==> config.mk <==
export PLATFORM = ihp-sg13g2
export DESIGN_NAME = motion_event_ctrl
export DESIGN_NICKNAME = d
export VERILOG_FILES = /design/src/rtl/motion_event_ctrl.sv
export SDC_FILE = /design/constraint.sdc
export NUM_CORES = 1
export LEC_CHECK = 0
export ABC_AREA = 1
export BUFFER_PORTS_ARGS = -buffer_cell sg13g2_buf_2
export CORE_MARGIN = 20
export CORE_UTILIZATION = 54
export CTS_CLUSTER_SIZE = 5
export DETAILED_ROUTE_END_ITERATION = 16
export GPL_TIMING_DRIVEN = 0
export PLACE_DENSITY = 0.86
export SYNTH_ARGS = -nofsm -noshare
export SYNTH_HDL_FRONTEND = slang
export SYNTH_SLANG_ARGS = --single-unit
export TNS_END_PERCENT = 30
==> constraint.sdc <==
create_clock -name clk -period 2.55 [get_ports clk]
set_clock_uncertainty 0.2 [all_clocks]
set_input_delay 0.6375 -clock clk [delete_from_list [all_inputs] [get_ports clk]]
set_output_delay 0.6375 -clock clk [all_outputs]
set_load 0.005 [all_outputs]
==> src/rtl/motion_event_ctrl.sv <==
// PIR motion path: synchronize and debounce the sensor line, mask sensor warm-up,
// run the idle/motion/hold detector and keep a saturating 4-digit BCD event count.
module motion_event_ctrl #(
  parameter int WARMUP_CYCLES   = 100_000_000,
  parameter int DEBOUNCE_CYCLES = 1_000_000,
  parameter int HOLD_CYCLES     = 200_000_000
) (
  input  logic        clk,
  input  logic        reset,
  input  logic        motion_in,
  input  logic        arm,
  input  logic        clear_count,
  output logic        state_motion,
  output logic        state_stable,
  output logic        warming,
  output logic        motion_pulse,
  output logic [15:0] sseg_value
);

  localparam int WW = $clog2(WARMUP_CYCLES + 1);
  localparam int DW = $clog2(DEBOUNCE_CYCLES + 1);
  localparam int HW = $clog2(HOLD_CYCLES + 1);

  typedef enum logic [1:0] {
    ST_WARMUP = 2'd0,
    ST_IDLE   = 2'd1,
    ST_MOTION = 2'd2,
    ST_HOLD   = 2'd3
  } state_e;

  state_e          state_q, state_d;
  logic            sync1_q, sync2_q, filt_q, filt_prev_q;
  logic [DW-1:0]   db_cnt_q;
  logic [WW-1:0]   warm_cnt_q;
  logic [HW-1:0]   hold_cnt_q;
  logic [15:0]     count_q, count_d, count_inc;
  logic            event_d, filt_rise, carry;
  logic            warming_q, motion_q, stable_q, pulse_q;

  // The stability counter runs only while the synchronized level disagrees with
  // the filtered level; the last count step and the level update share an edge.
  always_ff @(posedge clk or posedge reset) begin
    if (reset) begin
      sync1_q     <= 1'b0;
      sync2_q     <= 1'b0;
      filt_q      <= 1'b0;
      filt_prev_q <= 1'b0;
      db_cnt_q    <= '0;
    end else begin
      sync1_q     <= motion_in;
      sync2_q     <= sync1_q;
      filt_prev_q <= filt_q;
      if (sync2_q == filt_q) begin
        db_cnt_q <= '0;
      end else if (db_cnt_q == DW'(DEBOUNCE_CYCLES - 1)) begin
        filt_q   <= sync2_q;
        db_cnt_q <= '0;
      end else begin
        db_cnt_q <= db_cnt_q + DW'(1);
      end
    end
  end

  assign filt_rise = filt_q & ~filt_prev_q;

  always_comb begin
    state_d = state_q;
    event_d = 1'b0;
    case (state_q)
      ST_WARMUP: if (warm_cnt_q == WW'(WARMUP_CYCLES)) state_d = ST_IDLE;
      ST_IDLE: begin
        if (filt_rise && arm) begin
          state_d = ST_MOTION;
          event_d = 1'b1;
        end
      end
      ST_MOTION: begin
        if (!arm)         state_d = ST_IDLE;
        else if (!filt_q) state_d = ST_HOLD;
      end
      ST_HOLD: begin
        if (!arm)                  state_d = ST_IDLE;
        else if (filt_rise)        state_d = ST_MOTION;
        else if (hold_cnt_q == '0) state_d = ST_IDLE;
      end
      default: state_d = ST_WARMUP;
    endcase
  end

  // BCD increment with per-digit carry; 9999 is held rather than wrapped.
  always_comb begin
    count_inc = count_q;
    carry     = 1'b1;
    for (int i = 0; i < 4; i++) begin
      if (carry) begin
        if (count_inc[i*4 +: 4] == 4'd9) begin
          count_inc[i*4 +: 4] = 4'd0;
        end else begin
          count_inc[i*4 +: 4] = count_inc[i*4 +: 4] + 4'd1;
          carry = 1'b0;
        end
      end
    end
    if (clear_count)                         count_d = '0;
    else if (event_d && count_q != 16'h9999) count_d = count_inc;
    else                                     count_d = count_q;
  end

  always_ff @(posedge clk or posedge reset) begin
    if (reset) begin
      state_q    <= ST_WARMUP;
      warm_cnt_q <= '0;
      hold_cnt_q <= '0;
      count_q    <= '0;
      pulse_q    <= 1'b0;
      warming_q  <= 1'b1;
      motion_q   <= 1'b0;
      stable_q   <= 1'b0;
    end else begin
      state_q   <= state_d;
      count_q   <= count_d;
      pulse_q   <= event_d;
      warming_q <= (state_d == ST_WARMUP);
      motion_q  <= (state_d == ST_MOTION) || (state_d == ST_HOLD);
      stable_q  <= (state_d == ST_IDLE);
      if (state_q == ST_WARMUP && state_d == ST_WARMUP) warm_cnt_q <= warm_cnt_q + WW'(1);
      if (state_q == ST_MOTION && state_d == ST_HOLD) begin
        hold_cnt_q <= HW'(HOLD_CYCLES - 1);
      end else if (state_q == ST_HOLD && hold_cnt_q != '0) begin
        hold_cnt_q <= hold_cnt_q - HW'(1);
      end
    end
  end

  assign warming      = warming_q;
  assign state_motion = motion_q;
  assign state_stable = stable_q;
  assign motion_pulse = pulse_q;
  assign sseg_value   = count_q;

endmodule

==> reports/metrics.cfg, run 1 <==
[worst_setup_path]
crit_chain = nor2_1, nand2_1, nor4_1, and2_2, nand2_1, inv_2, nand2_1, nor2_2, nand3_1, nand3_1, buf_8, nand2_2, nor2_2, buf_8, buf_4, buf_8, buf_2, xor2_1
critPathMaxStageDelay_ns = 0.21
arrival_ns = 2.38
start_kind = flop
critPathKind = reg2reg
critPathSlowestCell = dfrbpq_1
critPathRequiredTime_ns = 2.56
end_kind = flop
path_buf_inv = 6
critPathTopFamily = simple AND/OR/NAND/NOR gates
crit_path_max_fanout = 8

[timing]
achievable-frequency_mhz = 422
worstMarginPinSlew_ns = 0.298
hold_slack_ns = 0.00138
drv_fanout = 1
drv_slew = 0
tns_ns = 0
period_minus_slack_ns = 2.37
relSlewSlack_pct = 88.1
hold_viol = 0
setup_viol = 0
setup_slack_ns = 0.179
post-route-period-util_pct = 93.0

[floorplan]
die_h_um = 170
initial_utilization_pct = 56.4
die_area_um2 = 28800
chipWidth_um = 170
io_pins = 25
tap-cell-count = 0
coreArea_um2 = 16100
rows = 33

[global_route]
use_metal4_pct = 0.0640
grt_max_degree = 17
grt_pass1_wl_um = 23900
grt_pass1_vias = 4116
grt_overflow = 0
antenna_found_initial = 0
metal3_usage_pct = 10.1
grt_use_metal2_pct = 19.0
busiest_layer = Metal2
grt.total_usage_pct = 7.02

[power]
clockPowerShare_pct = 28.6
switching_share_pct = 15.3
combinationalPowerShare_pct = 3.3
p_switching_mw = 0.467
p_int_mw = 2.59
ir_drop_mv = 2.73
power_density_nw_per_um2 = 305
p_leak_nw = 438
seqPwrFrac_pct = 68.1

[clocking]
hold_buffers = 0
cts-buffers-inserted = 17
cts_tree = done
clkSlewWorstSetupHoldPaths_ns = 0.04
clk_path_buf_depth = 2
cts.sinks = 100
h-tree-depth = 4
clock_tree.root_cell = buf_4
clock_latency_ns = 0.34

[place]
globalplace.congestion = 0.477
portBuffers = 24
placed_cells = 630
pre_cts_slack_ns = -0.0614
dp_hpwl_um = 10700

[routing]
vias = 4086
drc = 0
routed_wl_um = 14200
viasPerCell = 6.18
drtIter0Drc = 335
wire_per_inst_um = 21.5
ant_nets = 0
dr.pass1.iters = 6

[yosys]
netlist_area_um2 = 9080
ys_dominant_reg_cell = dfrbpq_1
synth_cells = 575
synth_cell_type_count = 34
syn_avg_cell_area_um2 = 15.8
synth_fp_nets = 580
synth_seq_area_share_pct = 53.9
ys_seq_elements = 100
ys_warn_count = 1

[final_layout]
drive_above_1_share_pct = 11.6
layout.cells.non_filler = 661
syn_to_final_growth_pct = 10.2
final_common_cell = dfrbpq_1
nFillCells = 808
final_cell_mix = 100 x dfrbpq_1, 91 x inv_1, 79 x nand2_1
layout.nets = 656
antenna_cells = 0

[flow_run]
cap_violations = 0

[min_path]
hold_path_class = reg2reg

[status]
violations = max-fanout violations
status = finished, violations left

-- synthesized netlist by cell type, types with 4 or more instances --
cell type	n	area, µm²
o21ai_1	25	227
buf_8	4	94.3
nand3_1	44	399
nand4_1	13	142
nor2_2	6	65.3
dfrbpq_1	100	4900
a21o_1	4	50.8
a21oi_1	31	281
and2_1	5	45.4
nor2_1	60	435
nor3_2	7	114
buf_1	7	50.8
and3_1	5	63.5
nor4_1	11	120
inv_1	80	435
xor2_1	4	58.1
nand2_1	79	573
nor3_1	36	327
xnor2_1	25	363
nand2_2	6	65.3
nand2b_1	8	72.6
-- per-stage QoR --
step	utilization [%]	cell area [µm²]	power [mW]
2_1_floorplan	-	9090	2.16
3_3_place_gp	57.8	9300	2.20
3_5_place_dp	59.2	9530	2.21
4_1_cts	62.0	9990	3.07
5_1_grt	62.2	10000	3.14
6_report	62.2	10000	3.06
-- worst reg2reg max path, stage by stage, from the launching register on --
cell and delay, ns:
dfrbpq_1 0.21, nor2_1 0.08, nand2_1 0.07, nor4_1 0.16
and2_2 0.18, nand2_1 0.10, inv_2 0.07, nand2_1 0.09
nor2_2 0.10, nand3_1 0.10, nand3_1 0.08, buf_8 0.10
nand2_2 0.09, nor2_2 0.09, buf_8 0.08, buf_4 0.12
buf_8 0.09, buf_2 0.13, xor2_1 0.13
-- flip-flops by register name, indices dropped and copies added (netlist names) --
signal and flops:
sync2_q 1, warming 1, state_stable 1, db_cnt_q 20, sync1_q 1, filt_q 1, sseg_value 16, state_q 1
hold_cnt_q 28, warm_cnt_q 27, filt_prev_q 1, motion_pulse 1, state_motion 1
-- power by group through the flow --
stage               clock network [mW]  logic [mW]  registers (mW)
floorplan                            0      0.0535            2.10
global placement                     0      0.0904            2.11
detailed placement                   0       0.102            2.10
CTS                              0.888       0.103            2.08
global route                     0.944       0.114            2.08
finish                           0.875       0.100            2.08
-- cell type report --
type | instances | area [µm²] | area share (%)
Multi-Input combinational cell | 380 | 3560 | 35.6
Clock inverter | 12 | 65.3 | 0.652
Clock buffer | 17 | 392 | 3.91
Buffer | 12 | 154 | 1.54
Sequential cell | 100 | 4900 | 48.9
Timing Repair Buffer | 57 | 468 | 4.67
Inverter | 83 | 474 | 4.73
-- worst paths after layout --
kind	start	to	slack, ns	cells past startpoint
min in group asynchronous	reset	hold_cnt_q[19]	0.57	4
max in group asynchronous	reset	warm_cnt_q[11]	1.18	5
hold reg to reg	sync1_q	sync2_q	0.001	0
setup reg to reg	hold_cnt_q[7]	warm_cnt_q[0]	0.18	18
hold / removal	sync1_q	sync2_q	0.001	0
setup / recovery	hold_cnt_q[7]	warm_cnt_q[0]	0.18	18
-- logic make-up after synthesis --
group,count (synthesis),synth area share (%)
compound gates,62,6.43
xor+xnor,29,4.63
buf+inv,95,6.89
flops,100,53.9
mux,1,0.200
simple gates,288,27.9
-- routing by layer --
metal	wire length, µm	vias up	part of all wire (%)
Metal5	0	-	0
Metal4	509	0	3.6
Metal3	5710	86	40
Metal2	8010	1877	56
Metal1	-	2123	-
-- timing repair --
action,CTS,global route
pin swaps,0,1
gates cloned,0,0
setup buffers,0,2
resized for setup,1,4
setup endpoints to repair,11,15
No activity file was read; power rests on OpenSTA's default activity.
==> run 2: changes to the inputs <==
--- a/config.mk
+++ b/config.mk
@@ -7,12 +7,12 @@
 export LEC_CHECK = 0
 export ABC_AREA = 1
 export BUFFER_PORTS_ARGS = -buffer_cell sg13g2_buf_2
-export CORE_MARGIN = 20
 export CORE_UTILIZATION = 54
 export CTS_CLUSTER_SIZE = 5
 export DETAILED_ROUTE_END_ITERATION = 16
 export GPL_TIMING_DRIVEN = 0
 export PLACE_DENSITY = 0.86
+export SKIP_LAST_GASP = 1
 export SYNTH_ARGS = -nofsm -noshare
 export SYNTH_HDL_FRONTEND = slang
 export SYNTH_SLANG_ARGS = --single-unit
==> run 2 against run 1 <==
  * The run ends with negative hold slack, max-fanout violations unresolved
  * Combinational power is essentially flat
  * Worst setup slack improved by 0.028 ns
  * Maximum frequency grew 1.2%
  * First-iteration DRC count is 33% lower
  * Utilization grew 0.068 points
  * Final area up 0.11%
  * Count of clock-buffer cells in the layout unchanged
  * Sequential power barely moved
==> reports/metrics.cfg, run 2 (synthesis gave the netlist of run 1 again) <==
[routing]
viasPerCell = 6.23  ; was 6.18
wl_metal4_um = 794  ; was 509 µm
wl_metal3_um = 5710  ; about the same
wire_per_inst_um = 22.0  ; was 21.5 µm
routed_wl_um = 14500  ; was 14200 µm
drtIter0Drc = 226  ; was 335
ant_nets = 0  ; unchanged
drc = 0  ; unchanged
wl_metal2_um = 8030  ; was 8010 µm
dr.pass1.iters = 4  ; was 6
vias = 4123  ; was 4086

[min_path]
worstHoldStart = sync1_q  ; unchanged
whs_path_depth = 0  ; unchanged
holdPathEnd = sync2_q  ; unchanged
hold_path_class = reg2reg  ; unchanged

[timing]
drv_slew = 0  ; unchanged
hold_slack_ns = -0.00235  ; was 0.00138 ns
drv_fanout = 1  ; unchanged
post-route-period-util_pct = 91.9  ; was 93.0%
achievable-frequency_mhz = 427  ; was 422 MHz
worstMarginPinSlew_ns = 0.302  ; was 0.298 ns
setup_viol = 0  ; unchanged
period_minus_slack_ns = 2.34  ; was 2.37 ns
grt_setup_unrepaired = false
relSlewSlack_pct = 88.0  ; was 88.1%
hold_viol = 1  ; was 0

[worst_setup_path]
critPathKind = reg2reg  ; unchanged
arrival_ns = 2.35  ; was 2.38 ns
r2r_cells = 18  ; unchanged
reg2reg_from = hold_cnt_q[0]  ; was hold_cnt_q[7]
reg2reg_slack_ns = 0.21  ; was 0.18 ns
start_kind = flop  ; unchanged
critPathRequiredTime_ns = 2.56  ; about the same
crit_path_max_fanout = 8  ; unchanged
r2r-end = warm_cnt_q[0]  ; unchanged
end_kind = flop  ; unchanged

[floorplan]
tap-cell-count = 0  ; unchanged
die_h_um = 165  ; was 170 µm
coreArea_um2 = 16100  ; unchanged
rows = 33  ; unchanged
chipWidth_um = 165  ; was 170 µm
initial_utilization_pct = 56.4  ; unchanged
io_pins = 25  ; unchanged
die_area_um2 = 27100  ; was 28800 µm²

[final_layout]
largest_reg_flops = 28  ; unchanged
antenna_cells = 0  ; unchanged
reg_top3 = hold_cnt_q (28), warm_cnt_q (27), db_cnt_q (20)  ; unchanged
utilization_pct = 62.2  ; about the same
final_cell_mix = 100 x dfrbpq_1, 91 x inv_1, 78 x nand2_1  ; was 100 x dfrbpq_1, 91 x inv_1, 79 x nand2_1
largest-register = hold_cnt_q  ; unchanged
drive_above_1_share_pct = 11.8  ; was 11.6%
layout.nets = 657  ; was 656
syn_to_final_growth_pct = 10.3  ; was 10.2%
design_area_um2 = 10000  ; about the same
final_common_cell = dfrbpq_1  ; unchanged

[global_route]
grt_pass1_vias = 3980  ; was 4116
grt.total_usage_pct = 7.54  ; was 7.02%
grt_overflow = 0  ; unchanged
grt_pass1_wl_um = 23900  ; unchanged
antenna_found_initial = 0  ; unchanged
grt_max_degree = 17  ; unchanged

[clocking]
hold_buffers = 0  ; unchanged
cts.sinks = 100  ; unchanged
clock_tree.root_cell = buf_4  ; unchanged
h-tree-depth = 4  ; unchanged
clock_latency_ns = 0.34  ; about the same
cts_tree = done  ; unchanged
clkSlewWorstSetupHoldPaths_ns = 0.04  ; about the same
cts-buffers-inserted = 17  ; unchanged
clk_path_buf_depth = 2  ; unchanged

[power]
ir_drop_mv = 4.00  ; was 2.73 mV
p_leak_nw = 440  ; was 438 nW
power_density_nw_per_um2 = 305  ; about the same

[flow_run]
cap_violations = 0  ; unchanged

[place]
dp_hpwl_um = 11100  ; was 10700 µm
portBuffers = 24  ; unchanged
place_area_um2 = 9520  ; was 9530 µm²
globalplace.congestion = 0.463  ; was 0.477

[status]
status = finished, violations left  ; unchanged
violations = negative hold slack, max-fanout violations  ; was max-fanout violations

==> run 2: cell count changes in the layout (fill, tap and decap cells not counted) <==
cell,previous run,this run
nand2_2,6,7
nand2_1,79,78
buf_1,37,38
==> run 2: through the flow <==
step	power (mW)	TNS, ns	cells	worst slack (ns)
3_5_place_dp	2.21	-0.599	629	-0.0942
3_3_place_gp	2.20	0	599	0.181
2_1_floorplan	2.16	0	575	0.512
4_1_cts	3.08	0	658	0.0466
6_report	3.06	0	662	0.208
5_1_grt	3.15	0	662	0.0251
==> run 2: worst max path at each step <==
stage,startpoint,slack [ns],cells past startpoint,to
finish,hold_cnt_q[0],0.21,18,warm_cnt_q[0]
global route,hold_cnt_q[0],0.03,18,warm_cnt_q[0]
CTS,hold_cnt_q[0],0.05,18,warm_cnt_q[10]
detailed placement,hold_cnt_q[0],-0.09,18,warm_cnt_q[0]
global placement,arm,0.18,14,sseg_value[15]
floorplan,arm,0.51,13,sseg_value[15]
==> run 2: layout make-up <==
type                    instances  area [µm²]
fillers                       792        6080
flip-flops and latches        100        4900
multi-input cells             380        3570
repair buffers                 58         475
inverters                      83         474
clock buffers                  17         392
plain buffers                  12         154
clock inverters                12        65.3
==> run 2: timing repair <==
item | CTS | global route
setup buffers | 0 | 4
gates cloned | 0 | 0
hold endpoints to repair | 0 | 0
pin swaps | 0 | 2
endpoints found under the setup margin | 11 | 17
resized for setup | 2 | 4
==> run 2: worst max-delay path: stages, from the launching register on <==
cell	delay, ns
dfrbpq_1	0.22
nor3_2	0.13
inv_1	0.06
nor3_2	0.13
and2_2	0.15
nand2_1	0.09
inv_2	0.07
nand2_2	0.07
nor2_2	0.08
nand3_1	0.11
nand3_1	0.09
buf_8	0.10
nand2_2	0.09
nor2_2	0.08
buf_8	0.08
buf_4	0.12
buf_8	0.09
buf_2	0.13
xor2_1	0.13
==> run 2: report_power, final <==
group          internal, mW  switching (mW)
logic                0.0374          0.0613
registers              2.07          0.0174
clock network         0.488           0.389
==> run 2: metal layers <==
layer	vias up	GRT usage, %	share of wire [%]
Metal4	0	0	5.5
Metal5	-	0	0
Metal2	1846	20.5	55
Metal3	152	10.8	39
Metal1	2125	-	-
==> run 3: changes to the inputs <==
--- a/config.mk
+++ b/config.mk
@@ -6,12 +6,12 @@
 export NUM_CORES = 1
 export LEC_CHECK = 0
 export ABC_AREA = 1
-export BUFFER_PORTS_ARGS = -buffer_cell sg13g2_buf_2
-export CORE_UTILIZATION = 54
+export CORE_UTILIZATION = 56
 export CTS_CLUSTER_SIZE = 5
 export DETAILED_ROUTE_END_ITERATION = 16
+export DONT_BUFFER_PORTS = 1
 export GPL_TIMING_DRIVEN = 0
-export PLACE_DENSITY = 0.86
+export PLACE_DENSITY = 0.87
 export SKIP_LAST_GASP = 1
 export SYNTH_ARGS = -nofsm -noshare
 export SYNTH_HDL_FRONTEND = slang
==> run 3 against run 2 <==
  * The run ends with max-fanout violations unresolved
  * Cell count is 4.1% lower
  * Via count is 1.9% lower
  * Register-to-register slack worse by 0.02 ns
  * Sequential share of layout area is 1.2 points higher
  * Largest power group unchanged
  * Utilization is 0.36 points lower
  * First-iteration DRC count is 23% higher
  * Critical path depth stayed put
  * Die area is 2.8% lower
  * Power is 0.79% lower
  * Worst setup slack worse by 0.018 ns
  * Sequential power hardly changed
  * Sequential cell count stayed put
==> reports/metrics.cfg, run 3 (synthesis gave the netlist of run 1 again) <==
[status]
status = finished, violations left  ; unchanged
violations = max-fanout violations  ; was negative hold slack, max-fanout violations

[worst_setup_path]
critPathRequiredTime_ns = 2.56  ; about the same
critPathSlowestCell = dfrbpq_1  ; unchanged
cp_common_cell = buf_8  ; unchanged
arrival_ns = 2.37  ; was 2.35 ns
path_buf_inv = 7  ; unchanged
critPathTopFamily = simple AND/OR/NAND/NOR gates  ; unchanged
critPathKind = reg2reg  ; unchanged
end_kind = flop  ; unchanged
crit_chain = nor3_2, inv_1, nor3_2, and2_2, nand2_1, inv_2, nand2_1, nor2_2, nand3_1, nand3_1, buf_8, nand2_2, nor2_2, buf_8, buf_4, buf_8, buf_2, xor2_1  ; was nor3_2, inv_1, nor3_2, and2_2, nand2_1, inv_2, nand2_2, nor2_2, nand3_1, nand3_1, buf_8, nand2_2, nor2_2, buf_8, buf_4, buf_8, buf_2, xor2_1
critPathMaxStageDelay_ns = 0.22  ; about the same
start_kind = flop  ; unchanged
crit_path_max_fanout = 8  ; unchanged

[final_layout]
largest-register = hold_cnt_q  ; unchanged
drive_above_1_share_pct = 8.35  ; was 11.8%
regArea_um2 = 4900  ; unchanged
layout.cells.non_filler = 635  ; was 662
nFillCells = 786  ; was 792
largest_reg_flops = 28  ; unchanged
final_cell_mix = 100 x dfrbpq_1, 91 x inv_1, 79 x nand2_1  ; was 100 x dfrbpq_1, 91 x inv_1, 78 x nand2_1
antenna_cells = 0  ; unchanged
reg_top3 = hold_cnt_q (28), warm_cnt_q (27), db_cnt_q (20)  ; unchanged
final_common_cell = dfrbpq_1  ; unchanged
syn_to_final_growth_pct = 7.67  ; was 10.3%
layout.nets = 630  ; was 657
design_area_um2 = 9780  ; was 10000 µm²
multi_input_area_um2 = 3560  ; was 3570 µm²

[timing]
drv_fanout = 1  ; unchanged
achievable-frequency_mhz = 424  ; was 427 MHz
hold_slack_ns = 0.00506  ; was -0.00235 ns
relSlewSlack_pct = 86.7  ; was 88.0%
setup_viol = 0  ; unchanged
drv_slew = 0  ; unchanged
worstMarginPinSlew_ns = 0.334  ; was 0.302 ns
post-route-period-util_pct = 92.6  ; was 91.9%
tns_ns = 0  ; unchanged
hold_viol = 0  ; was 1
period_minus_slack_ns = 2.36  ; was 2.34 ns

[power]
p_leak_nw = 432  ; was 440 nW
power_mw = 3.04  ; was 3.06 mW
power_density_nw_per_um2 = 310  ; was 305 nW/µm²
ir_drop_mv = 4.12  ; was 4.00 mV

[global_route]
antenna_found_initial = 0  ; unchanged
grt.total_usage_pct = 7.76  ; was 7.54%
grt_pass1_vias = 4034  ; was 3980
busiest_layer = Metal2  ; unchanged
grt_pass1_wl_um = 24100  ; was 23900 µm
use_metal4_pct = 0.155  ; was 0%
metal3_usage_pct = 11.2  ; was 10.8%
grt_max_degree = 17  ; unchanged
grt_overflow = 0  ; unchanged
grt_use_metal2_pct = 20.9  ; was 20.5%

[floorplan]
io_pins = 25  ; unchanged
coreArea_um2 = 15800  ; was 16100 µm²
initial_utilization_pct = 57.5  ; was 56.4%
die_h_um = 162  ; was 165 µm
die_area_um2 = 26400  ; was 27100 µm²
rows = 33  ; unchanged
tap-cell-count = 0  ; unchanged
chipWidth_um = 162  ; was 165 µm

[routing]
vias = 4044  ; was 4123
drtIter0Drc = 278  ; was 226
viasPerCell = 6.37  ; was 6.23
dr.pass1.iters = 4  ; unchanged
wire_per_inst_um = 22.3  ; was 22.0 µm
routed_wl_um = 14200  ; was 14500 µm
ant_nets = 0  ; unchanged
drc = 0  ; unchanged

[place]
portBuffers = 0  ; was 24
placed_cells = 604  ; was 629
place_area_um2 = 9300  ; was 9520 µm²
globalplace.congestion = 0.472  ; was 0.463
dp_hpwl_um = 10800  ; was 11100 µm

[clocking]
clock_latency_ns = 0.34  ; about the same
hold_buffers = 0  ; unchanged
clk_path_buf_depth = 2  ; unchanged
cts.sinks = 100  ; unchanged
clkSlewWorstSetupHoldPaths_ns = 0.04  ; about the same
cts-buffers-inserted = 17  ; unchanged
clock_tree.root_cell = buf_4  ; unchanged
cts_tree = done  ; unchanged
h-tree-depth = 4  ; unchanged

[flow_run]
cap_violations = 0  ; unchanged

[min_path]
hold_path_class = reg2reg  ; unchanged

[run 3: cell types whose count changed in the layout (fill, tap and decap cells not counted), sizes merged]
cell  delta
buf     -27
[run 3: area by class of cell]
type	instances	area share, %
Inverter	83	4.84
Clock buffer	17	4.01
Clock inverter	12	0.668
Sequential cell	100	50.1
Multi-Input combinational cell	380	36.4
Timing Repair Buffer	31	2.41
Buffer	12	1.58
[run 3: routing by layer]
layer	up-vias	wire, µm
Metal1	2073	-
Metal2	1854	7850
Metal3	112	5680
Metal4	5	613
Metal5	-	50
[run 3: metrics by stage]
step / setup WS (ns) / util, %
global placement: 0.275 / 57.5
floorplan: 0.512 / -
detailed placement: -0.0553 / 58.8
global route: -0.00999 / 61.9
CTS: 0.00431 / 61.7
finish: 0.190 / 61.9
[run 3: worst paths after layout]
path	start	to	slack (ns)	cells after the start
setup reg to reg	hold_cnt_q[0]	warm_cnt_q[0]	0.19	18
hold reg to reg	sync1_q	sync2_q	0.005	0
setup / recovery	hold_cnt_q[0]	warm_cnt_q[0]	0.19	18
min in group asynchronous	reset	warm_cnt_q[26]	0.57	3
max in group asynchronous	reset	hold_cnt_q[15]	1.10	5
hold / removal	sync1_q	sync2_q	0.005	0
[run 3: timing repair]
action                     in CTS  in global routing
pin swaps                       0                  1
setup buffers                   0                  2
resized for setup               1                  4
setup endpoints to repair      11                 15
[run 3: report_power, final]
part / total, mW / internal [mW] / switching (mW)
logic: 0.0762 / 0.0220 / 0.0542
registers: 2.09 / 2.07 / 0.0224
clock network: 0.871 / 0.488 / 0.383
[run 3: worst reg2reg max path, stage by stage, from the launching register on]
cell and delay [ns]:
dfrbpq_1 0.22, nor3_2 0.12, inv_1 0.06, nor3_2 0.12
and2_2 0.16, nand2_1 0.08, inv_2 0.06, nand2_1 0.09
nor2_2 0.09, nand3_1 0.10, nand3_1 0.08, buf_8 0.10
nand2_2 0.09, nor2_2 0.10, buf_8 0.09, buf_4 0.12
buf_8 0.09, buf_2 0.14, xor2_1 0.13
